`src/rtl/uart_tx_telemetria.sv`:
```
// Telemetry UART transmitter: buffers status words in a FIFO and sends each one as SYNC + NBYTES data bytes.
// Pop-to-start-bit is 1 cycle; writes into a full FIFO are dropped and flagged in the sticky overflow output.

module telem_fifo #(
    parameter int W     = 8,
    parameter int DEPTH = 4
) (
    input  logic                     clock,
    input  logic                     reset,
    input  logic                     push_vld,
    input  logic [W-1:0]             push_dat,
    input  logic                     pop_rdy,
    output logic [W-1:0]             head_dat,
    output logic                     full,
    output logic [$clog2(DEPTH):0]   count
);
    localparam int AW = $clog2(DEPTH);

    logic [W-1:0]  mem_q [DEPTH];
    logic [AW-1:0] wr_ptr_q;
    logic [AW-1:0] rd_ptr_q;
    logic [AW:0]   count_q;
    logic          do_push;
    logic          do_pop;

    // A push is refused on full even if a pop happens in the same cycle.
    assign full     = (count_q == (AW+1)'(DEPTH));
    assign do_push  = push_vld & ~full;
    assign do_pop   = pop_rdy & (count_q != '0);
    assign head_dat = mem_q[rd_ptr_q];
    assign count    = count_q;

    always_ff @(posedge clock) begin
        if (reset) begin
            wr_ptr_q <= '0;
            rd_ptr_q <= '0;
            count_q  <= '0;
        end else begin
            if (do_push) wr_ptr_q <= wr_ptr_q + AW'(1);
            if (do_pop)  rd_ptr_q <= rd_ptr_q + AW'(1);
            case ({do_push, do_pop})
                2'b10:   count_q <= count_q + (AW+1)'(1);
                2'b01:   count_q <= count_q - (AW+1)'(1);
                default: count_q <= count_q;
            endcase
        end
    end

    always_ff @(posedge clock) begin
        if (do_push) mem_q[wr_ptr_q] <= push_dat;
    end
endmodule

module uart_tx_telemetria #(
    parameter int         DATA_W     = 14,
    parameter int         FIFO_DEPTH = 4,
    parameter int         BAUD_DIV   = 434,
    parameter int         PARITY     = 0,
    parameter int         STOP_BITS  = 1,
    parameter logic [7:0] SYNC_BYTE  = 8'hA5,
    parameter int         EDGE_MODE  = 1
) (
    input  logic                            clock,
    input  logic                            reset,
    input  logic [DATA_W-1:0]               i_data,
    input  logic                            wr,
    input  logic                            clr_ovf,
    output logic                            s_out,
    output logic                            busy,
    output logic                            fifo_full,
    output logic [$clog2(FIFO_DEPTH):0]     fifo_count,
    output logic                            overflow
);
    localparam int   NBYTES   = (DATA_W + 7) / 8;
    localparam int   WORD_W   = NBYTES * 8;
    localparam int   STOP_LEN = STOP_BITS * BAUD_DIV;
    localparam int   BW       = $clog2(STOP_LEN + 1);
    localparam int   BYW      = $clog2(NBYTES + 1);
    localparam logic PAR_ODD  = (PARITY == 2);

    localparam logic [2:0] S_IDLE  = 3'd0;
    localparam logic [2:0] S_LOAD  = 3'd1;
    localparam logic [2:0] S_START = 3'd2;
    localparam logic [2:0] S_DATA  = 3'd3;
    localparam logic [2:0] S_PAR   = 3'd4;
    localparam logic [2:0] S_STOP  = 3'd5;

    logic [2:0]        state_q, state_d;
    logic [BW-1:0]     baud_q, baud_d;
    logic [2:0]        bit_q, bit_d;
    logic [BYW-1:0]    byte_q, byte_d;
    logic [WORD_W-1:0] word_q, word_d;
    logic [7:0]        sh_q, sh_d;
    logic              so_q, so_d;
    logic              busy_q, busy_d;
    logic              wr_q;
    logic              ovf_q, ovf_d;

    logic              wr_req;
    logic              pop;
    logic [DATA_W-1:0] head_dat;
    logic              full;
    logic              baud_end;

    assign wr_req = (EDGE_MODE != 0) ? (wr & ~wr_q) : wr;
    assign ovf_d  = (wr_req & full) ? 1'b1 : (clr_ovf ? 1'b0 : ovf_q);

    telem_fifo #(
        .W     (DATA_W),
        .DEPTH (FIFO_DEPTH)
    ) u_fifo (
        .clock    (clock),
        .reset    (reset),
        .push_vld (wr_req),
        .push_dat (i_data),
        .pop_rdy  (pop),
        .head_dat (head_dat),
        .full     (full),
        .count    (fifo_count)
    );

    assign baud_end = (baud_q == BW'(BAUD_DIV - 1));

    always_comb begin
        state_d = state_q;
        baud_d  = baud_q + BW'(1);
        bit_d   = bit_q;
        byte_d  = byte_q;
        word_d  = word_q;
        sh_d    = sh_q;
        so_d    = so_q;
        busy_d  = busy_q;
        pop     = 1'b0;
        case (state_q)
            S_IDLE: begin
                baud_d = '0;
                so_d   = 1'b1;
                if (fifo_count != '0) begin
                    pop     = 1'b1;
                    word_d  = WORD_W'(head_dat);
                    busy_d  = 1'b1;
                    state_d = S_LOAD;
                end
            end
            S_LOAD: begin
                sh_d    = SYNC_BYTE;
                byte_d  = '0;
                baud_d  = '0;
                so_d    = 1'b0;
                state_d = S_START;
            end
            S_START: begin
                if (baud_end) begin
                    baud_d  = '0;
                    bit_d   = '0;
                    so_d    = sh_q[0];
                    state_d = S_DATA;
                end
            end
            S_DATA: begin
                if (baud_end) begin
                    baud_d = '0;
                    if (bit_q == 3'd7) begin
                        if (PARITY != 0) begin
                            so_d    = (^sh_q) ^ PAR_ODD;
                            state_d = S_PAR;
                        end else begin
                            so_d    = 1'b1;
                            state_d = S_STOP;
                        end
                    end else begin
                        bit_d = bit_q + 3'd1;
                        so_d  = sh_q[bit_q + 3'd1];
                    end
                end
            end
            S_PAR: begin
                if (baud_end) begin
                    baud_d  = '0;
                    so_d    = 1'b1;
                    state_d = S_STOP;
                end
            end
            S_STOP: begin
                so_d = 1'b1;
                // The last stop bit ends one cycle early so the LOAD cycle overlaps it; back-to-back packets stay gapless.
                if (byte_q == BYW'(NBYTES)) begin
                    if (baud_q == BW'(STOP_LEN - 2)) begin
                        baud_d = '0;
                        if (fifo_count != '0) begin
                            pop     = 1'b1;
                            word_d  = WORD_W'(head_dat);
                            state_d = S_LOAD;
                        end else begin
                            busy_d  = 1'b0;
                            state_d = S_IDLE;
                        end
                    end
                end else if (baud_q == BW'(STOP_LEN - 1)) begin
                    baud_d  = '0;
                    byte_d  = byte_q + BYW'(1);
                    sh_d    = word_q[WORD_W-1 -: 8];
                    word_d  = word_q << 8;
                    so_d    = 1'b0;
                    state_d = S_START;
                end
            end
            default: begin
                so_d    = 1'b1;
                busy_d  = 1'b0;
                state_d = S_IDLE;
            end
        endcase
    end

    always_ff @(posedge clock) begin
        if (reset) begin
            state_q <= S_IDLE;
            baud_q  <= '0;
            bit_q   <= '0;
            byte_q  <= '0;
            word_q  <= '0;
            sh_q    <= '0;
            so_q    <= 1'b1;
            busy_q  <= 1'b0;
            wr_q    <= 1'b0;
            ovf_q   <= 1'b0;
        end else begin
            state_q <= state_d;
            baud_q  <= baud_d;
            bit_q   <= bit_d;
            byte_q  <= byte_d;
            word_q  <= word_d;
            sh_q    <= sh_d;
            so_q    <= so_d;
            busy_q  <= busy_d;
            wr_q    <= wr;
            ovf_q   <= ovf_d;
        end
    end

    assign s_out     = so_q;
    assign busy      = busy_q;
    assign fifo_full = full;
    assign overflow  = ovf_q;
endmodule

```
`config.mk`:
```
export PLATFORM = asap7
export DESIGN_NAME = uart_tx_telemetria
export DESIGN_NICKNAME = d
export VERILOG_FILES = /design/src/rtl/uart_tx_telemetria.sv
export SDC_FILE = /design/constraint.sdc
export NUM_CORES = 1
export LEC_CHECK = 0
export BUFFER_PORTS_ARGS = -buffer_cell BUFx2_ASAP7_75t_R
export CORE_MARGIN = 1.2
export CORE_UTILIZATION = 50
export CORNER = TC
export DETAILED_ROUTE_END_ITERATION = 8
export PLACE_DENSITY = 0.69
export SLEW_MARGIN = 20
export SYNTH_ARGS = -nofsm -noshare
export SYNTH_HDL_FRONTEND = slang
export SYNTH_HIERARCHICAL = 1
export SYNTH_MINIMUM_KEEP_SIZE = 0
export SYNTH_SLANG_ARGS = --single-unit
export TNS_END_PERCENT = 5
```
`constraint.sdc`:
```
# times in ps, capacitances in fF
create_clock -name clock -period 410 [get_ports clock]
set_input_delay 61.5 -clock clock [delete_from_list [all_inputs] [get_ports clock]]
set_output_delay 61.5 -clock clock [all_outputs]
set_load 1 [all_outputs]
```
-- Yosys cells after proc, flatten, opt, wreduce, memory -nomap -nowiden
Memory sizes are Yosys's and may differ from the RTL's. A register that Yosys moved wholly into a read port is not among the register bits.
Index checks and enable logic that the tools add are counted.
- memories kept: 1
- bits of input ports: 18
- bits in registers: 52
- memory bits (writable): 56
- output and inout bits: 7
- word-level logic and storage cells: 124
- multiplexer cells: 54
- reduce and logical (&&, ||, !) cells: 16
- eq/ne operators: 25
- order comparisons: 1
- $add $sub $neg: 7
- bitwise logic cells: 7
- memories (memory ; words ; width ; rd ports ; clocked after memory_dff ; write ports ; line ; RTL):
    u_fifo.mem_q ; 4 ; 14 ; 1 ; 1 ; 1 ; 19 ; logic [W-1:0] mem_q [DEPTH];
- operator list (operator ; count):
    $mux 16 ; 4
    $mux 3 ; 11
    $pmux 16 s2 ; 1
    $mux 9 ; 3
    $pmux 9 s3 ; 1
    $ne 2x2->1 const B ; 10
    $mux 1 ; 19
    $eq 9x9->1 const B ; 2
    $pmux 3 s6 ; 1
    $mux 8 ; 2
    $pmux 8 s2 ; 1
    $eq 3x3->1 const B ; 4
    $pmux 3 s2 ; 2
    $reduce_bool 2->1 ; 5
    $add 9x1->9 const B ; 1
    $reduce_and 3->1 ; 3
    $mux 2 ; 4
    $reduce_and 7->1 ; 1
    $add 2x1->2 const B ; 3
    $add 3x1->3 const B ; 2
    $eq 3x2->1 const B ; 2
    $ne 3x3->1 const B ; 2
    $pmux 1 s5 ; 1
    $reduce_and 5->1 ; 1
    other kinds (18) ; 24

-- Longest topological paths before layout
Gate-level depths: netlist of the first run.
- word-level depth: 8
- gate-level depth with buffers: 10
- depth with buffers taken out: 9

-- Modules after synthesis
The synthesis of the first run kept the hierarchy.
- by module, submodules not included (module ; seq. area each (um^2) ; instances ; cells an instance ; area an instance (um^2)):
    telem_fifo ; 18.954 ; 1 ; 358 ; 44.936
    uart_tx_telemetria ; 13.122 ; 1 ; 268 ; 35.225

-- Worst setup path after synthesis of the first run
OpenSTA, ideal clock, no wires.
- path kind: reg-to-reg
- start: register state_q[2]
- end: register (tool-made name)
- path slack: 70.9 ps
- path buffers: 0
- library setup time: 20.2 ps
- arrival time: 319.0 ps
- clock period less this slack: 339.1 ps
- cell stages (with the launch flop): 10
- data required time: 389.8 ps
- cells stage by stage: DFFHQNx1 > INVx1 > AND3x4 > AND3x1 > AO21x1 > AND2x2 > INVx1 > OR3x1 > XOR2x2 > AND2x2
- RTL lines (item ; line ; RTL):
    start, declared ; 88 ; logic [2:0] state_q, state_d;
    start signal, assigned ; 229 ; state_q <= state_d;

==> results.json, run 1 <==
{
  "design_area_um2": 83.4,
  "grt_first_pass_wirelength_um": 2290,
  "yosysWarnings": 33,
  "fin_tns_setup_ps": 0,
  "clock_sinks": 110,
  "placementRows": 46,
  "drtAntennaViolNets": 0,
  "vias": 5213,
  "post-route-period-util": 0.880,
  "vdd_ir_drop_max_v": 0.00317,
  "grt_pass1_vias": 4757,
  "syn_to_final_growth_pct": 4.07,
  "arrival_ps": 421,
  "die_height_um": 15.1,
  "layout.cells.most_common": "DFFHQNx1",
  "rsz0062_at_grt": "no",
  "cts_made_buffers": 9,
  "syn_avg_cell_area_um2": 0.128,
  "dp_slack_ps": 48.7,
  "dieArea_um2": 227,
  "ios": 25,
  "async_flop_share": 0,
  "crit_path_top_delay_cell": "DFFHQNx1",
  "drt-initial-drc-count": 139,
  "cpLargestDelayFamily": "simple AND/OR/NAND/NOR gates",
  "ff_latch_area_um2": 32.1,
  "cts.path.max_buffers": 2,
  "final_nets": 652,
  "setup_viol": 0,
  "min_period_ps": 361,
  "final_cell_mix": "109 x DFFHQNx1, 83 x INVx1, 62 x AO21x1",
  "hp-class": "in2reg",
  "h-tree-depth": 3,
  "status": "completed",
  "core_um2": 156,
  "final_util": 0.534,
  "clock_skew_ps": 6.06,
  "cts.clk_slew.worst_paths_ps": 34,
  "io_buffers": 24,
  "multi_input_comb_area_um2": 40.0,
  "clock.fmax_mhz": 2770,
  "required_ps": 471,
  "seq_area_frac_synth": 0.400,
  "synth_nets": 644,
  "drive_gt1_frac": 0.269,
  "ys_ff_latch": 110,
  "synth_ff_type": "DFFHQNx1",
  "crit_top_cell": "AND2x2",
  "n_antenna_cell": 0,
  "clock_latency_ps": 69,
  "leakagePower_uw": 0.0703,
  "start_kind": "flip-flop",
  "maxSlewViolCount": 0,
  "die_w_um": 15.1,
  "synth_area_um2": 80.2,
  "wl_per_cell_um": 1.93,
  "grtUsageTotal": 0.0771,
  "vias_per_cell": 7.13,
  "final-hold-violation-count": 0,
  "slew_headroom": 0.539,
  "grt_max_degree": 32,
  "worstSetupPathType": "reg2reg",
  "power_density_mw_per_mm2": 11500,
  "cts-resized-gates": 0,
  "remaining_drc_errors": 0,
  "crit_fanout": 11,
  "cp_num_buf_inv": 2,
  "synth_cells": 626,
  "critPathMaxStageDelay_ps": 70,
  "cts_root_buf": "BUFx4",
  "initial_core_util": 0.513,
  "fin_ws_ps": 49.3,
  "ys_types": 40,
  "grt_overflow_total": 0,
  "post-dp-hpwl_um": 972,
  "gp_congestion": 0.573,
  "maxCapViolCount": 0,
  "cts_setup_buffers": 0,
  "cts_hold_buf": 0,
  "cts_tree": "built",
  "tightest_slew_ps": 148,
  "nFillCells": 834,
  "crit_path_cell_trace": "INVx1 > AND4x1 > AND2x2 > AO21x1 > AND2x2 > INVx1 > OR3x1 > XOR2x2 > AND2x2",
  "first_pass_iters": 4,
  "placed_cell_area_um2": 81.3,
  "totalWireLength_um": 1410,
  "endpoint_kind": "flip-flop"
}
## layer usage
layer	routed length [um]	GRT usage	share of wire
M2	564	0.168	0.40
M3	725	0.164	0.51
M4	93	0.0203	0.066
M5	31	0.0202	0.022
M6	0	0	0
M7	0	0	0
## per-stage QoR
step	power, uW	instances	hold WS (ps)
3_5_place_dp	793	715	59.5
4_1_cts	959	731	7.82
2_1_floorplan	769	626	55.6
3_3_place_gp	789	715	59.3
5_1_grt	988	731	3.87
6_report	957	731	9.97
## final cells by class
| class | instances | share of cell area |
|---|---|---|
| clock buffer | 11 | 0.0143 |
| sequential | 110 | 0.385 |
| multi-input combinational | 393 | 0.479 |
| tap | 92 | 0.0322 |
| clock inverter | 5 | 0.0115 |
| inverter | 87 | 0.0470 |
| timing repair buffer | 33 | 0.0311 |
## worst paths after layout
kind | slack [ps] | to | startpoint | cells past startpoint
worst max register to register | 49 | flip-flop | baud_q[4]$_SDFF_PP0_ | 9
worst min register to register | 56 | sh_q[7]$_SDFFE_PP0P_ | word_q[15]$_SDFFE_PP0P_ | 1
worst min-delay path | 10 | wr_q$_SDFF_PP0_ | wr | 2
worst max-delay path | 49 | flip-flop | baud_q[4]$_SDFF_PP0_ | 9
## sequential cells by signal, indices dropped and copies added, names as in the netlist, named ones only
register	count
bit_q	3
wr_q	1
u_fifo/count	3
overflow	1
u_fifo/wr_ptr_q	2
u_fifo/rd_ptr_q	2
sh_q	8
busy	1
word_q	16
baud_q	9
s_out	1
byte_q	2
state_q	3
u_fifo/mem_q	56
## where the power goes
group	switching, uW	total [uW]	internal, uW
sequential	45.4	476	430
clock	115	177	61.8
combinational	153	305	152
total	314	957	644
## synthesized netlist by cell type (17+ instances only)
master / instances / area (um^2)
NAND2x1: 45 / 3.94
AND3x1: 45 / 3.94
OR3x1: 23 / 2.01
NOR2x1: 40 / 3.50
OA211x2: 25 / 2.92
AO21x1: 62 / 5.42
DFFHQNx1: 110 / 32.1
AO21x2: 18 / 1.84
BUFx2: 17 / 1.24
AND2x2: 19 / 1.66
INVx1: 83 / 3.63
OA21x2: 28 / 2.86
## cell families after synthesis
family	Yosys count	synth area share
compound gates	185	0.257
simple gates	203	0.232
buf+inv	123	0.101
flops	110	0.400
xor+xnor	5	0.0102
No activity file was read; power rests on OpenSTA's default activity.
==> run 2, diff against run 1 <==
--- a/config.mk
+++ b/config.mk
@@ -5,7 +5,7 @@
 export SDC_FILE = /design/constraint.sdc
 export NUM_CORES = 1
 export LEC_CHECK = 0
-export BUFFER_PORTS_ARGS = -buffer_cell BUFx2_ASAP7_75t_R
+export BUFFER_PORTS_ARGS = -buffer_cell BUFx4_ASAP7_75t_R
 export CORE_MARGIN = 1.2
 export CORE_UTILIZATION = 50
 export CORNER = TC
@@ -14,7 +14,5 @@
 export SLEW_MARGIN = 20
 export SYNTH_ARGS = -nofsm -noshare
 export SYNTH_HDL_FRONTEND = slang
-export SYNTH_HIERARCHICAL = 1
-export SYNTH_MINIMUM_KEEP_SIZE = 0
 export SYNTH_SLANG_ARGS = --single-unit
 export TNS_END_PERCENT = 5
==> results.json, run 2 <==
{
  "synthTopCellsByArea": "DFFHQNx1 42%, AO21x1 9.0%, NOR2x1 8.6%, OA21x2 5.4%, NAND2x1 4.7%",
  "slew_headroom": 0.524,
  "grt_first_pass_wirelength_um": 2040,
  "clock_sinks": 110,
  "rsz0062_at_grt": "no",
  "die_w_um": 14.7,
  "final_nets": 610,
  "min_period_ps": 350,
  "synthTopCellsByCount": "110 x DFFHQNx1, 78 x AO21x1, 75 x NOR2x1",
  "totalWireLength_um": 1220,
  "cts_tree": "built",
  "nFillCells": 771,
  "grtUsageTotal": 0.0723,
  "vdd_ir_drop_max_v": 0.00317,
  "crit_start": "state_q[0]$_SDFFE_PP0P_",
  "worstSetupPathType": "reg2reg",
  "dieArea_um2": 217,
  "io_buffers": 24,
  "cts_root_buf": "BUFx4",
  "ios": 25,
  "synth.top_cell.area_share": 0.422,
  "yosysWarnings": 1,
  "synth_area_um2": 76.1,
  "cts.clk_slew.worst_paths_ps": 31,
  "crit_fanout": 10,
  "clock_latency_ps": 69,
  "r2r_slack_ps": 60,
  "crit_path_end": "word_q[15]$_SDFFE_PP0P_",
  "post-route-period-util": 0.853,
  "wl_per_cell_um": 1.78,
  "layout.cells.most_common": "DFFHQNx1",
  "tightest_slew_ps": 152,
  "cts_hold_buf": 0,
  "clock_skew_ps": 5.44,
  "drtAntennaViolNets": 0,
  "initial_core_util": 0.511,
  "grt_max_degree": 33,
  "yosysMostFrequentCell": "DFFHQNx1",
  "final-hold-violation-count": 0,
  "core_um2": 149,
  "maxSlewViolCount": 0,
  "start_kind": "flip-flop",
  "synth_ff_type": "DFFHQNx1",
  "cts_made_buffers": 9,
  "endpoint_kind": "flip-flop",
  "largest_register_ffs": 56,
  "grt_pass1_vias": 4501,
  "cts.path.max_buffers": 2,
  "arrival_ps": 404,
  "h-tree-depth": 3,
  "clock.fmax_mhz": 2860,
  "placementRows": 45,
  "grt_overflow_total": 0,
  "synth_cells": 587,
  "ys_types": 33,
  "final_cell_mix": "110 x DFFHQNx1, 78 x AO21x1, 75 x NOR2x1",
  "die_height_um": 14.7,
  "ys_ff_latch": 110,
  "maxCapViolCount": 0,
  "cts_setup_buffers": 0,
  "syn_to_final_growth_pct": 5.54,
  "fin_tns_setup_ps": 0,
  "yosysTopAreaCell": "DFFHQNx1",
  "vias": 4696,
  "top_regs": "u_fifo.mem_q (56), word_q (16), baud_q (9)",
  "post-dp-hpwl_um": 847,
  "power_density_mw_per_mm2": 15500,
  "leakagePower_uw": 0.0679,
  "gp_congestion": 0.545,
  "setup_viol": 0,
  "status": "completed",
  "rr_worst_depth": 6,
  "async_flop_share": 0,
  "syn_avg_cell_area_um2": 0.130,
  "synth_nets": 605,
  "vias_per_cell": 6.84,
  "seq_area_frac_synth": 0.422,
  "design_area_um2": 80.3,
  "hp-class": "in2reg",
  "drive_gt1_frac": 0.291,
  "timing.rr.end": "word_q[15]$_SDFFE_PP0P_",
  "remaining_drc_errors": 0,
  "n_antenna_cell": 0,
  "cts-resized-gates": 0,
  "top_register": "u_fifo.mem_q",
  "p_total_uw": 1240,
  "first_pass_iters": 4,
  "reg2reg_from": "state_q[0]$_SDFFE_PP0P_",
  "placed_cell_area_um2": 78.5,
  "drt-initial-drc-count": 92,
  "required_ps": 464
}
## run 2: changes by cell type after synthesis, moves of 7 or more
cell / delta
AND2x2: +14
AND3x1: -29
AO21x1: +16
AO21x2: -18
AO32x1: -11
AOI221x1: -9
BUFx3: +8
BUFx6f: -8
INVx1: -40
NOR2x1: +35
OA21x2: +12
OAI22x1: +7
## run 2: metrics by stage
stage / std cells / hold slack (ps) / setup WS [ps] / utilization
final: 687 / 17.7 / 60.3 / 0.539
after CTS: 687 / 14.8 / 64.7 / 0.539
after global routing: 687 / 12.0 / 48.3 / 0.539
after global placement: 671 / 69.5 / 74.3 / 0.527
after detailed placement: 671 / 70.1 / 68.7 / 0.527
after floorplan: 587 / 65.3 / 112 / -
## run 2: worst max-delay path, cell delays in order (launching register included)
cell      delay, ps
DFFHQNx1         90
INVx2            34
AND3x1           38
OA31x2           41
AOI221x1         66
OA21x2           53
NOR2x1           11
## run 2: final cells by class
class                   instances  area (um^2)  area share
multi-input cells             394         38.7       0.481
flip-flops and latches        110         32.1       0.400
repair buffers                 33         3.24      0.0403
well taps                      90         2.62      0.0327
inverters                      44         1.94      0.0242
clock buffers                  10         1.12      0.0140
clock inverters                 6        0.627     0.00781
## run 2: logic make-up after synthesis
group,synth area share
AOI/OAI and AO/OA,0.249
xor gates and xnor gates,0.0148
buffers and inverters,0.0702
DFF,0.422
and+or+nand+nor,0.244
## run 2: power by group
part,switching [uW],internal [uW]
clock network,113,59.6
registers,86.2,496
logic,219,271
total,418,826
## run 2: per-layer routing
| metal | wire length, um | global-route usage | vias up |
|---|---|---|---|
| M1 | - | - | 1987 |
| M2 | 520 | 0.160 | 2540 |
| M3 | 616 | 0.149 | 142 |
| M4 | 62 | 0.0247 | 27 |
| M5 | 22 | 0.0162 | 0 |
| M6 | 0 | 0 | 0 |
| M7 | 0 | 0 | - |
## run 2: worst min path at each step
stage,start,endpoint,cells past startpoint
after detailed placement,sh_q[1]$_SDFFE_PP0P_,sh_q[1]$_SDFFE_PP0P_,2
after global routing,i_data[13],u_fifo.mem_q[1][13]$_DFFE_PP_,2
after floorplan,sh_q[5]$_SDFFE_PP0P_,sh_q[5]$_SDFFE_PP0P_,2
after CTS,wr,wr_q$_SDFF_PP0_,2
final,wr,wr_q$_SDFF_PP0_,2
after global placement,sh_q[5]$_SDFFE_PP0P_,sh_q[5]$_SDFFE_PP0P_,2
==> run 3, diff against run 2 <==
==> constraint.sdc (replaced) <==
# times in ps, capacitances in fF
create_clock -name clock -period 420 [get_ports clock]
set_input_delay 63 -clock clock [delete_from_list [all_inputs] [get_ports clock]]
set_output_delay 63 -clock clock [all_outputs]
set_load 1 [all_outputs]
==> results.json, run 3 (synthesis results as in run 2) <==
{
  "status": "completed",
  "vias": 4748,
  "io_buffers": 24,
  "top_regs": "u_fifo.mem_q (56), word_q (16), baud_q (9)",
  "syn_to_final_growth_pct": 6.10,
  "power_density_mw_per_mm2": 15200,
  "clock_sinks": 110,
  "grt_overflow_total": 0,
  "clockPowerShare": 0.149,
  "required_ps": 474,
  "p_int_uw": 829,
  "hp-class": "in2reg",
  "cts_tree": "built",
  "nFillCells": 775,
  "core_um2": 149,
  "first_pass_iters": 4,
  "power.share.switching": 0.326,
  "start_kind": "flip-flop",
  "top_layer_used": "M5",
  "grtUsageTotal": 0.0722,
  "rsz0062_at_grt": "no",
  "multi_input_comb_area_um2": 38.7,
  "totalWireLength_um": 1230,
  "fin_tns_setup_ps": 0,
  "cts_hold_buf": 0,
  "grt_max_degree": 32,
  "p_total_uw": 1230,
  "post-dp-hpwl_um": 848,
  "place_inst": 671,
  "clock.fmax_mhz": 2870,
  "die_w_um": 14.7,
  "route.m4.wl_um": 70,
  "whs_ps": 20.4,
  "endpoint_kind": "flip-flop",
  "wl_per_cell_um": 1.79,
  "leakagePower_uw": 0.0683,
  "cts_root_buf": "BUFx4",
  "die_height_um": 14.7,
  "tightest_slew_ps": 152,
  "placementRows": 45,
  "largest_register_ffs": 56,
  "worstSetupPathType": "reg2reg",
  "cts.path.max_buffers": 2,
  "layout.cells.most_common": "DFFHQNx1",
  "wl_m3_um": 613,
  "maxCapViolCount": 0,
  "h-tree-depth": 3,
  "pwr-share-seq": 0.462,
  "final-hold-violation-count": 0,
  "final_cell_mix": "110 x DFFHQNx1, 78 x AO21x1, 75 x NOR2x1",
  "vias_per_cell": 6.92,
  "cts.clk_slew.worst_paths_ps": 30,
  "dieArea_um2": 217,
  "instances_no_fill": 686,
  "grt_first_pass_wirelength_um": 2030,
  "power_switching_uw": 401,
  "clock_skew_ps": 4.84,
  "cts_setup_buffers": 0,
  "setup_viol": 0,
  "final_nets": 610,
  "gp_congestion": 0.547,
  "initial_core_util": 0.511,
  "drtAntennaViolNets": 0,
  "maxSlewViolCount": 0,
  "drt-initial-drc-count": 141,
  "ios": 25,
  "slew_headroom": 0.523,
  "cts_made_buffers": 9,
  "drive_gt1_frac": 0.290,
  "vdd_ir_drop_max_v": 0.00302,
  "min_period_ps": 348,
  "wl_m2_um": 515,
  "top_register": "u_fifo.mem_q",
  "final_util": 0.542,
  "cts-resized-gates": 0,
  "crit_fanout": 10,
  "n_antenna_cell": 0,
  "clock_latency_ps": 68,
  "arrival_ps": 402,
  "ff_latch_area_um2": 32.1,
  "post-route-period-util": 0.829,
  "remaining_drc_errors": 0,
  "p_comb_frac": 0.389,
  "grt_pass1_vias": 4468
}
## run 3: cell types whose count changed in the layout (fill, tap and decap cells not counted), sizes merged
cell	before	now
INV	50	45
CKINVDC	0	1
BUF	43	46
## run 3: routing by layer
layer  track usage  vias up
M7               0        -
M6               0        0
M5          0.0185        0
M4          0.0233       26
M3           0.151      161
M2           0.157     2575
M1               -     1986
## run 3: path summary, 6_finish.rpt
check,to,startpoint,slack [ps],cells after the start
max,word_q[14]$_SDFFE_PP0P_,state_q[0]$_SDFFE_PP0P_,72,6
max reg2reg,word_q[14]$_SDFFE_PP0P_,state_q[0]$_SDFFE_PP0P_,72,6
min,wr_q$_SDFF_PP0_,wr,20,2
min reg2reg,word_q[15]$_SDFFE_PP0P_,word_q[15]$_SDFFE_PP0P_,68,2
## run 3: power by group through the flow
stage / Sequential (uW) / Clock [uW] / Combinational (uW)
floorplan: 561 / 0 / 462
global placement: 583 / 0 / 473
detailed placement: 584 / 0 / 477
CTS: 569 / 186 / 479
global route: 576 / 195 / 503
finish: 569 / 183 / 478
## run 3: cell type report
class,count,share of cell area
multi-input cells,394,0.479
flip-flops and latches,110,0.397
repair buffers,33,0.0401
well taps,90,0.0325
inverters,44,0.0240
clock buffers,13,0.0211
clock inverters,2,0.00578
## run 3: metrics by stage
step                instance area (um^2)  setup slack, ps
floorplan                           76.1              122
global placement                    78.5             83.0
detailed placement                  78.5             76.6
CTS                                 80.7             74.1
global route                        80.7             59.7
finish                              80.7             72.0
## run 3: worst max-delay path, stage by stage, from the launching register on
cell and delay [ps]:
DFFHQNx1 90, INVx2 34, AND3x1 37, OA31x2 41, AOI221x1 67, OA21x2 53
NOR2x1 11
